### src/rtl/seq_scan_pkg.sv
// Shared state encodings, default parameters and sizing helper for seq_scan_ctrl.
package seq_scan_pkg;

  typedef enum logic [1:0] {
    ST_IDLE  = 2'b00,
    ST_SHIFT = 2'b01,
    ST_DONE  = 2'b10
  } state_t;

  localparam int DEF_WIDTH   = 8;
  localparam int DEF_PAT_LEN = 3;
  localparam int DEF_COUNT_W = 4;

  // Bit counter must hold the value WIDTH itself, hence the +1.
  function automatic int bcnt_w(input int width);
    return $clog2(width + 1);
  endfunction

endpackage

### src/rtl/seq_window.sv
// Sliding-window pattern detector: history, fill counter and comparator; hit is combinational.
// Optional SEQ_SCAN_NOOVERLAP_EN clears the window on every hit (non-overlapping detection).
module seq_window
  import seq_scan_pkg::*;
#(
  parameter int PAT_LEN = DEF_PAT_LEN
) (
  input  logic               clk,
  input  logic               reset,
  input  logic               clear,
  input  logic               bit_valid,
  input  logic               bit_in,
  input  logic [PAT_LEN-1:0] pattern,
  output logic               hit
);

  localparam int FW = $clog2(PAT_LEN + 1);
  localparam logic [FW-1:0] FILL_MAX = FW'(PAT_LEN);
  localparam logic [FW-1:0] FILL_THR = FW'(PAT_LEN - 1);

  // Only the older PAT_LEN-1 bits need storage; the newest bit arrives on bit_in.
  logic [PAT_LEN-2:0] r_hist;
  logic [FW-1:0]      r_fill;
  logic [PAT_LEN-1:0] w_hist_nxt;
  logic [FW-1:0]      w_fill_nxt;

  assign w_hist_nxt = {r_hist, bit_in};
  assign w_fill_nxt = (r_fill == FILL_MAX) ? r_fill : r_fill + 1'b1;
  assign hit        = bit_valid && (r_fill >= FILL_THR) && (w_hist_nxt == pattern);

  always_ff @(posedge clk) begin
    if (reset || clear) begin
      r_hist <= '0;
      r_fill <= '0;
    end else if (bit_valid) begin
`ifdef SEQ_SCAN_NOOVERLAP_EN
      if (hit) begin
        r_hist <= '0;
        r_fill <= '0;
      end else begin
        r_hist <= w_hist_nxt[PAT_LEN-2:0];
        r_fill <= w_fill_nxt;
      end
`else
      r_hist <= w_hist_nxt[PAT_LEN-2:0];
      r_fill <= w_fill_nxt;
`endif
    end
  end

endmodule

### src/rtl/seq_scan_ctrl.sv
// Scan scheduler: latches a word and pattern, feeds the word MSB-first into seq_window, counts hits.
// SEQ_SCAN_NOOVERLAP_EN (in seq_window) selects non-overlapping detection.
module seq_scan_ctrl
  import seq_scan_pkg::*;
#(
  parameter int WIDTH   = DEF_WIDTH,
  parameter int PAT_LEN = DEF_PAT_LEN,
  parameter int COUNT_W = DEF_COUNT_W
) (
  input  logic               clk,
  input  logic               reset,
  input  logic               start,
  input  logic [WIDTH-1:0]   data_in,
  input  logic [PAT_LEN-1:0] pattern,
  output logic               busy,
  output logic               done,
  output logic [COUNT_W-1:0] match_count,
  output logic               match_pulse,
  output logic               serial_bit
);

  localparam int BCW = bcnt_w(WIDTH);

  if (WIDTH < 2 || WIDTH > 32) begin : g_bad_width
    $error("seq_scan_ctrl: WIDTH must be in 2..32");
  end
  if (PAT_LEN < 2 || PAT_LEN > WIDTH) begin : g_bad_pat
    $error("seq_scan_ctrl: PAT_LEN must be in 2..WIDTH");
  end
  if ((64'd1 << COUNT_W) <= 64'(WIDTH)) begin : g_bad_cnt
    $error("seq_scan_ctrl: 2**COUNT_W must exceed WIDTH");
  end

  state_t             r_state;
  state_t             w_next;
  logic [WIDTH-1:0]   r_shreg;
  logic [PAT_LEN-1:0] r_pat;
  logic [BCW-1:0]     r_bcnt;
  logic [COUNT_W-1:0] r_count;
  logic               r_mpulse;

  logic w_accept;
  logic w_shift;
  logic w_last;
  logic w_serial;
  logic w_hit;

  assign w_accept = (r_state == ST_IDLE) && start;
  assign w_shift  = (r_state == ST_SHIFT);
  assign w_last   = (r_bcnt == BCW'(1));
  assign w_serial = w_shift ? r_shreg[WIDTH-1] : 1'b0;

  always_ff @(posedge clk) begin
    if (reset) begin
      r_state <= ST_IDLE;
    end else begin
      r_state <= w_next;
    end
  end

  // Unused encoding 2'b11 falls to the default arm and recovers to IDLE.
  always_comb begin
    w_next = ST_IDLE;
    case (r_state)
      ST_IDLE:  w_next = start ? ST_SHIFT : ST_IDLE;
      ST_SHIFT: w_next = w_last ? ST_DONE : ST_SHIFT;
      ST_DONE:  w_next = ST_IDLE;
      default:  w_next = ST_IDLE;
    endcase
  end

  always_comb begin
    busy        = (r_state != ST_IDLE);
    done        = (r_state == ST_DONE);
    serial_bit  = w_serial;
    match_count = r_count;
    match_pulse = r_mpulse;
  end

  always_ff @(posedge clk) begin
    if (reset) begin
      r_shreg  <= '0;
      r_pat    <= '0;
      r_bcnt   <= '0;
      r_count  <= '0;
      r_mpulse <= 1'b0;
    end else begin
      r_mpulse <= w_hit;
      if (w_accept) begin
        r_shreg <= data_in;
        r_pat   <= pattern;
        r_bcnt  <= BCW'(WIDTH);
        r_count <= '0;
      end else if (w_shift) begin
        r_shreg <= {r_shreg[WIDTH-2:0], 1'b0};
        r_bcnt  <= r_bcnt - 1'b1;
        if (w_hit) begin
          r_count <= r_count + 1'b1;
        end
      end
    end
  end

  seq_window #(
    .PAT_LEN (PAT_LEN)
  ) u_window (
    .clk       (clk),
    .reset     (reset),
    .clear     (w_accept),
    .bit_valid (w_shift),
    .bit_in    (w_serial),
    .pattern   (r_pat),
    .hit       (w_hit)
  );

endmodule

### config.mk
export PLATFORM = asap7
export DESIGN_NAME = seq_scan_ctrl
export DESIGN_NICKNAME = d
export VERILOG_FILES = /design/src/rtl/seq_scan_pkg.sv /design/src/rtl/seq_window.sv /design/src/rtl/seq_scan_ctrl.sv
export SDC_FILE = /design/constraint.sdc
export NUM_CORES = 1
export LEC_CHECK = 0
export ABC_AREA = 1
export BUFFER_PORTS_ARGS = -buffer_cell BUFx3_ASAP7_75t_R
export CAP_MARGIN = 30
export CORE_MARGIN = 1.2
export CORE_UTILIZATION = 55
export CORNER = BC
export CTS_CLUSTER_DIAMETER = 50
export CTS_CLUSTER_SIZE = 30
export DETAILED_ROUTE_END_ITERATION = 7
export GPL_ROUTABILITY_DRIVEN = 0
export PLACE_DENSITY = 0.81
export SLEW_MARGIN = 20
export SYNTH_ARGS = -nofsm -noshare
export SYNTH_HDL_FRONTEND = slang
export SYNTH_SLANG_ARGS = --single-unit
### constraint.sdc
# times in ps, capacitances in fF
create_clock -name clk -period 310 [get_ports clk]
set_input_delay 31 -clock clk [delete_from_list [all_inputs] [get_ports clk]]
set_output_delay 31 -clock clk [all_outputs]
set_load 5 [all_outputs]
### After elaboration in Yosys (flattened, before gate mapping)

Cells that the tools add are included.

* output and inout bits: 8
* input bits: 14
* word-level logic and storage cells: 37
* register bits: 26

* bitwise operators: 1
* equality and inequality tests: 5
* $add $sub $neg: 3
* reductions and logical operators: 10
* $lt $le $gt $ge: 1
* muxes and demuxes: 8

Operators with widths (count)
* 8-bit two-way mux: 2
* 4-bit two-way mux: 2
* 4-bit by 1-bit adder with 4-bit output, second input constant: 1
* 2-bit equality test, second input constant: 2
* 4-bit by 1-bit equality test with 1-bit output, second input constant: 1
* 2-bit case mux with 2 select lines: 1
* 2-bit AND reduction: 2
* 2-bit nonzero test: 2
* 4-bit by 1-bit subtractor with 4-bit output, second input constant: 1
* 3-bit equality test: 1
* 1-bit logical AND: 3
* 2-bit by 1-bit adder with 2-bit output, second input constant: 1
* 2-bit by 1-bit equality test with 1-bit output, second input constant: 1
* 2-bit >= comparator, second input constant: 1
* 2-bit zero test: 1
* 1-bit two-way mux: 2
* 2-bit two-way mux: 1
* 2-bit OR reduction: 1
* 1-bit logical OR: 1
* 1-bit inverter: 1

### Logic depth before layout (Yosys ltp)

Gate-level depths: netlist (run 1).

* word-level depth: 5
* mapped depth: 7
* gate-level depth less buffers: 7

### By module

A second synthesis (run 1) with hierarchy kept.

* cell total of the unflattened synthesis: 152
* area, all modules: 19.814 um^2

Modules (own cells, without submodules)
* seq_scan_ctrl: times used 1, sequential area each 6.415 um^2, cells each 124, area an instance 16.053 um^2
* seq_window: times used 1, sequential area each 1.166 um^2, cells each 28, area an instance 3.762 um^2

### Worst setup path before layout (run 1)

Ideal clock, no wire load.

* path type: register -> register
* from: register r_state[1]
* to: register r_pat[0]
* path buffers: 1
* data arrival time: 147.7 ps
* period minus slack after synthesis: 162.8 ps
* stages on the path, launching flop included: 6
* slack: 147.2 ps
* cell sequence: DFFHQNx1 NAND2x2 NOR2x2 BUFx4f OA21x2 OA21x2

* word-level cells in the longest chain between the ends: 2

RTL lines
* from (decl): line seq_scan_ctrl.sv:34 `state_t r_state;`
* from (signal assigned): line seq_scan_ctrl.sv:57 `r_state <= w_next;`
* 2-bit zero test: line seq_scan_ctrl.sv:48 `assign w_accept = (r_state == ST_IDLE) && start;`
* 1-bit logical AND: line seq_scan_ctrl.sv:48
* to (signal assigned): line seq_scan_ctrl.sv:91 `r_pat <= pattern;`
* to (decl): line seq_scan_ctrl.sv:37 `logic [PAT_LEN-1:0] r_pat;`

Every way passes these cells.
A chain may end at the register's enable or synchronous reset.

### Worst setup path after layout (run 1)

* from: register r_state[1]
* to: output port serial_bit

* word-level cells in the longest chain between the ends: 2

RTL lines
* 2-bit by 1-bit equality test with 1-bit output: line seq_scan_ctrl.sv:49 `assign w_shift = (r_state == ST_SHIFT);`
* 1-bit two-way mux: line seq_scan_ctrl.sv:51 `assign w_serial = w_shift ? r_shreg[WIDTH-1] : 1'b0;`
* to (decl): line seq_scan_ctrl.sv:19 `output logic serial_bit`

Every way passes these cells.

==> qor.tcl, run 1 <==
set qor(clock_latency_ps) 36
set qor(grt.total_usage_pct) 5.73
set qor(placed_cell_area_um2) 22.6
set qor(final_period_minus_worst_setup_slack_ps) 229
set qor(fp.dieW_um) 8.41
set qor(layout.filler_cells) 183
set qor(io_pins) 22
set qor(cts_hold_buffers) 0
set qor(r2r_cells) 6
set qor(slew_viol_final) 0
set qor(drt_drc) 0
set qor(hp-start) {data_in[5]}
set qor(cts_repair_resize_count) 0
set qor(skew_final_ps) 2.95
set qor(flow.area_growth_from_synthesis_pct) 14.7
set qor(global_route.overflow_total) 0
set qor(min-delay-path-class) {input pin to flop}
set qor(powerDensity_mw_per_mm2) 10700
set qor(min_delay_path_depth) 3
set qor(dp.cells) 206
set qor(synth.yosys.warnings) 1
set qor(ys_top_cells_by_area) {DFFHQNx1 38%, AOI21x1 8.2%, NAND2x1 5.7%}
set qor(worst_setup_hold_path_clk_slew_ps) 30
set qor(crit_path_start_kind) {flop}
set qor(critPathCaptureType) {output pin}
set qor(vias_in_the_first_global_route) 1256
set qor(timing.final.crit_share_pct) 73.8
set qor(avgSynthCellArea_um2) 0.135
set qor(nets) 183
set qor(fp-row-count) 21
set qor(maximum_level_of_the_cts_h_tree) 1
set qor(tritoncts) {built}
set qor(post_route_cells_drive_above_1_share_pct) 33.5
set qor(worst_path_largest_cell_delay_ps) 62
set qor(detail_route.wirelength.m2_um) 126
set qor(worst-setup-path-type) {flop to output pin}
set qor(crit-reg2reg-capture) {match_count[2]$_SDFFE_PP0P_}
set qor(port_buffers) 21
set qor(final_hold_viol_count) 0
set qor(syn_area_um2) 19.9
set qor(seq_area_frac_synth_pct) 38.1
set qor(clock_tree.buffer_depth) 2
set qor(drtPass1Iterations) 2
set qor(max_clock_freq_ghz) 4.37
set qor(transition_time_of_the_tightest_slew_check_pin_ps) 76.9
set qor(routed-wl-m3_um) 147
set qor(floorplan.die_area_um2) 70.8
set qor(detail_route.vias_per_cell) 5.87
set qor(synth_top_area_share_pct) 38.1
set qor(hold_slack_ps) 4.36
set qor(synthDistinctLibCells) 28
set qor(routedWlPerCell_um) 1.46
set qor(crit_chain) {INVx4 -> NOR2x2 -> NAND2x2 -> INVx1 -> BUFx3}
set qor(placeableCoreArea_um2) 33.7
set qor(peakVddDrop_v) 0.00318
set qor(hpwl_um) 246
set qor(setup_failing_eps_final) 0
set qor(cts.sink_count) 26
set qor(rsz0062_at_grt) {no}
set qor(detailroute.via_count) 1227
set qor(setup.reg_to_reg.worst_slack_ps) 118
set qor(timing.setup.tns_ps) 0
set qor(run_status) {finished clean}
set qor(post-cts-setup-buffers) 0
set qor(grt_first_pass_wirelength_um) 518
set qor(worst_r2r_startpoint) {r_state[1]$_SDFF_PP0_}
set qor(yosys_register_bits) 26
set qor(antenna_cells_inserted) 0
set qor(m4WireLength_um) 12
set qor(final_area_um2) 22.8
set qor(top_signal_layer_used) {M5}
set qor(drtAntennaViolNets) 0
set qor(power.static_leakage_nw) 13.7
set qor(yosys.area.top_type) {DFFHQNx1}
set qor(hold-path-endpoint) {r_shreg[5]$_SDFFE_PP0P_}
set qor(post_synth_inst_count) 147
set qor(floorplan.initialDensity_pct) 59.0
set qor(synth.net_count) 161
set qor(floorplan.die.height_um) 8.41
set qor(routed_wl_um) 305
set qor(crit_required_ps) 279
set qor(maxCapViolations) 0
set qor(max-slew-margin-rel_pct) 76.0
set qor(crit_slowest_cell) {DFFHQNx1}
set qor(detail_route.iter0.violations) 24
set qor(timing.critical_path.arrival_ps) 198
set qor(path_max_fanout) 16
set qor(cts_inserted_buffers) 3
set qor(stdcell_count) 209
set qor(cts_root_buf) {BUFx2}
set qor(grt_max_degree) 17
==> routing by layer <==
layer / up-vias / track usage, %
M7: - / 0
M1: 517 / -
M6: 0 / 0
M4: 19 / 1.43
M3: 41 / 11.0
M2: 650 / 12.8
M5: 0 / 2.86
==> critical path, delay by kind of cell, from the launching register on <==
kind | cells | cell delay [ps]
and+or+nand+nor | 2 | 51
DFF | 1 | 62
buffers and inverters | 3 | 43
==> sequential cells by signal, summed over array words and instances, names as in the netlist <==
register,count
r_shreg,8
r_state,2
r_pat,3
match_count,4
u_window.r_fill,2
u_window.r_hist,2
match_pulse,1
r_bcnt,4
==> kinds of logic (layout without fill, tap and decap cells) <==
group                  Yosys count  in the layout  share of synthesized area [%]
flip-flops                      26             26                           38.1
AO/OA/AOI/OAI                   41             41                           24.6
AND/OR/NAND/NOR                 45             45                           24.9
buffers and inverters           30             50                           8.28
XOR/XNOR                         5              5                           4.11
==> layout make-up <==
cell class | count | area, um2 | area share [%]
clock buffers | 3 | 0.219 | 0.958
inverters | 26 | 1.30 | 5.69
multi-input cells | 91 | 10.7 | 46.7
flip-flops and latches | 26 | 7.58 | 33.2
well taps | 42 | 1.22 | 5.37
repair buffers | 21 | 1.84 | 8.05
==> cell usage after synthesis <==
cell	instances
INVx4	1
BUFx2	2
AOI22x1	7
OAI21x1	6
XNOR2x2	2
BUFx4f	1
DFFHQNx1	26
AOI211x1	1
NAND2x2	5
NOR2x2	3
XOR2x1	1
BUFx3	1
AND4x1	2
AOI21x1	14
OA21x2	6
AND2x2	3
AO21x1	3
INVx2	6
OR4x1	1
XOR2x2	2
NAND3x1	7
INVx1	18
NAND2x1	13
AO22x1	1
NOR2x1	9
INVx3	1
OA211x2	3
AND3x1	2
==> worst max-delay path by stage <==
stage                     startpoint                          end  slack, ps  depth (start not counted)
2_1_floorplan  r_state[1]$_SDFF_PP0_        r_pat[0]$_SDFFE_PP0P_        147                          5
3_3_place_gp   r_state[1]$_SDFF_PP0_  match_count[3]$_SDFFE_PP0P_        127                          6
3_5_place_dp   r_state[1]$_SDFF_PP0_  match_count[2]$_SDFFE_PP0P_        122                          6
4_1_cts        r_state[1]$_SDFF_PP0_                   serial_bit         80                          5
5_1_grt        r_state[1]$_SDFF_PP0_                   serial_bit         71                          5
6_report       r_state[1]$_SDFF_PP0_                   serial_bit         81                          5
==> report_power, final <==
group | internal, W | switching, W
Clock | 0.0000133 | 0.0000360
Combinational | 0.0000208 | 0.0000323
Sequential | 0.000135 | 0.00000594
Total | 0.000169 | 0.0000743
==> layout by cell type, fill, tap and decap left out <==
cell	netlist	layout
DFFHQNx1	26	26
BUFx3	1	21
INVx1	18	18
AOI21x1	14	14
NAND2x1	13	13
NOR2x1	9	9
AOI22x1	7	7
NAND3x1	7	7
INVx2	6	6
OA21x2	6	6
OAI21x1	6	6
NAND2x2	5	5
NOR2x2	3	3
AO21x1	3	3
OA211x2	3	3
AND2x2	3	3
BUFx2	2	3
AND4x1	2	2
AND3x1	2	2
XNOR2x2	2	2
XOR2x2	2	2
INVx4	1	1
INVx3	1	1
XOR2x1	1	1
AO22x1	1	1
OR4x1	1	1
AOI211x1	1	1
==> stage by stage <==
stage               util [%]  worst slack [ps]  power [W]
floorplan                  -               147   0.000190
global placement        67.1               127   0.000198
detailed placement      67.1               122   0.000199
CTS                     67.7              80.4   0.000244
global route            67.7              71.0   0.000251
finish                  67.7              81.3   0.000243
Power figures use the tool's default switching activity.
==> run 2, diff against run 1 <==
Clock period 310 ps to 231 ps, I/O delays scaled along.
==> qor.tcl, run 2 (synthesized netlist as in run 1, its figures left out) <==
set qor(max-slew-margin-rel_pct) 79.1
set qor(layout.filler_cells) 185
set qor(placeableCoreArea_um2) 33.7
set qor(fp.dieW_um) 8.41
set qor(io_pins) 22
set qor(multi_input_area_um2) 10.7
set qor(routedWlPerCell_um) 1.33
set qor(rsz0062_at_grt) {no}
set qor(final_area_um2) 24.2
set qor(port_buffers) 21
set qor(floorplan.initialDensity_pct) 59.0
set qor(cts_root_buf) {BUFx2}
set qor(grt.total_usage_pct) 5.81
set qor(detail_route.iter0.violations) 14
set qor(design_power_total_w) 0.000348
set qor(post_route_cells_drive_above_1_share_pct) 40.0
set qor(critPathCaptureType) {output pin}
set qor(hpwl_um) 247
set qor(clock_power_share_pct) 23.2
set qor(final_common_cell) {DFFHQNx1}
set qor(timing.critical_path.arrival_ps) 177
set qor(tritoncts) {built}
set qor(cts_inserted_buffers) 3
set qor(slew_viol_final) 0
set qor(final_period_minus_worst_setup_slack_ps) 200
set qor(power.static_leakage_nw) 14.6
set qor(grt_max_degree) 15
set qor(final_cell_mix) {26 x DFFHQNx1, 22 x BUFx3, 19 x BUFx2}
set qor(max_clock_freq_ghz) 5.01
set qor(routed-wl-m3_um) 143
set qor(max_flop_register) {r_shreg}
set qor(final_hold_viol_count) 0
set qor(power.switching_fraction_pct) 30.3
set qor(m4WireLength_um) 19
set qor(crit_path_start_kind) {flop}
set qor(placed_cell_area_um2) 22.7
set qor(nets) 200
set qor(largest_register_ff_count) 8
set qor(floorplan.die.height_um) 8.41
set qor(detail_route.vias_per_cell) 5.69
set qor(clock_tree.buffer_depth) 2
set qor(grt_first_pass_wirelength_um) 532
set qor(global_route.overflow_total) 0
set qor(path_max_fanout) 5
set qor(cell_int_power_w) 0.000243
set qor(run_status) {finished clean}
set qor(powerDensity_mw_per_mm2) 14400
set qor(timing.final.crit_share_pct) 86.4
set qor(cts.sink_count) 26
set qor(top_signal_layer_used) {M5}
set qor(power.share.combinational_pct) 22.5
set qor(min-delay-path-class) {input pin to flop}
set qor(detail_route.wirelength.m2_um) 118
set qor(portion_of_total_power_attributed_to_sequential_cells_pct) 54.2
set qor(setup_failing_eps_final) 0
set qor(floorplan.die_area_um2) 70.8
set qor(worst-setup-path-type) {flop to output pin}
set qor(maxCapViolations) 0
set qor(worst_setup_hold_path_clk_slew_ps) 33
set qor(timing.setup.tns_ps) 0
set qor(clock_latency_ps) 37
set qor(area.sequential_um2) 7.58
set qor(drtPass1Iterations) 3
set qor(flow.area_growth_from_synthesis_pct) 21.6
set qor(drt_drc) 0
set qor(drtAntennaViolNets) 0
set qor(peakVddDrop_v) 0.00440
set qor(routed_wl_um) 301
set qor(antenna_cells_inserted) 0
set qor(detailroute.via_count) 1292
set qor(vias_in_the_first_global_route) 1299
set qor(crit_required_ps) 208
set qor(skew_final_ps) 2.88
set qor(maximum_level_of_the_cts_h_tree) 1
set qor(transition_time_of_the_tightest_slew_check_pin_ps) 66.8
set qor(fp-row-count) 21
set qor(switching_power_w) 0.000105
run 2: cell count changes in the layout (fill, tap and decap cells not counted):
cell    before  now
BUFx2        3   19
BUFx4f       0    1
BUFx3       21   22
run 2: power groups by stage:
stage               combinational [W]   clock, W  sequential [W]
finish                      0.0000785  0.0000808        0.000189
global route                0.0000825  0.0000845        0.000190
CTS                         0.0000789  0.0000803        0.000189
detailed placement          0.0000723          0        0.000195
global placement            0.0000715          0        0.000195
floorplan                   0.0000606          0        0.000195
run 2: metrics by stage:
stage | setup WS, ps | util [%] | hold slack [ps] | cells
4_1_cts | 31.5 | 71.8 | 2.77 | 227
5_1_grt | 22.8 | 71.8 | 1.36 | 227
3_5_place_dp | 48.0 | 67.4 | 37.6 | 207
2_1_floorplan | 68.2 | - | 25.4 | 147
6_report | 31.3 | 71.8 | 2.19 | 227
3_3_place_gp | 50.8 | 67.4 | 37.6 | 207
run 2: final cells by class:
| class | count | share of cell area [%] |
|---|---|---|
| Tap cell | 42 | 5.06 |
| Timing Repair Buffer | 38 | 12.8 |
| Inverter | 26 | 5.36 |
| Clock buffer | 4 | 1.39 |
| Multi-Input combinational cell | 91 | 44.1 |
| Sequential cell | 26 | 31.3 |
run 2: per-layer routing:
layer | vias to the layer above | track usage [%]
M1 | 553 | -
M2 | 674 | 12.9
M3 | 48 | 11.6
M4 | 17 | 1.31
M5 | 0 | 2.61
M6 | 0 | 0
M7 | - | 0
run 2: path summary, 6_finish.rpt:
kind / to / slack [ps] / startpoint / cells after the start
max: serial_bit / 31 / r_state[1]$_SDFF_PP0_ / 5
min: r_pat[2]$_SDFFE_PP0P_ / 2 / pattern[2] / 2
max reg2reg: match_count[3]$_SDFFE_PP0P_ / 45 / r_state[0]$_SDFF_PP0_ / 5
min reg2reg: r_bcnt[3]$_SDFFE_PP0P_ / 48 / r_bcnt[3]$_SDFFE_PP0P_ / 2
run 2: timing repair:
item | 4_1_cts | 5_1_grt
gates resized for setup | 0 | 0
hold endpoints to repair | 9 | 0
setup buffers | 0 | 0
hold buffers | 16 | 0
run 2: worst max-delay path, cell delays in order, from the launching register on:
cell      delay (ps)
DFFHQNx1          63
INVx4             13
NOR2x2            17
NAND2x2           15
INVx1             10
BUFx3             18
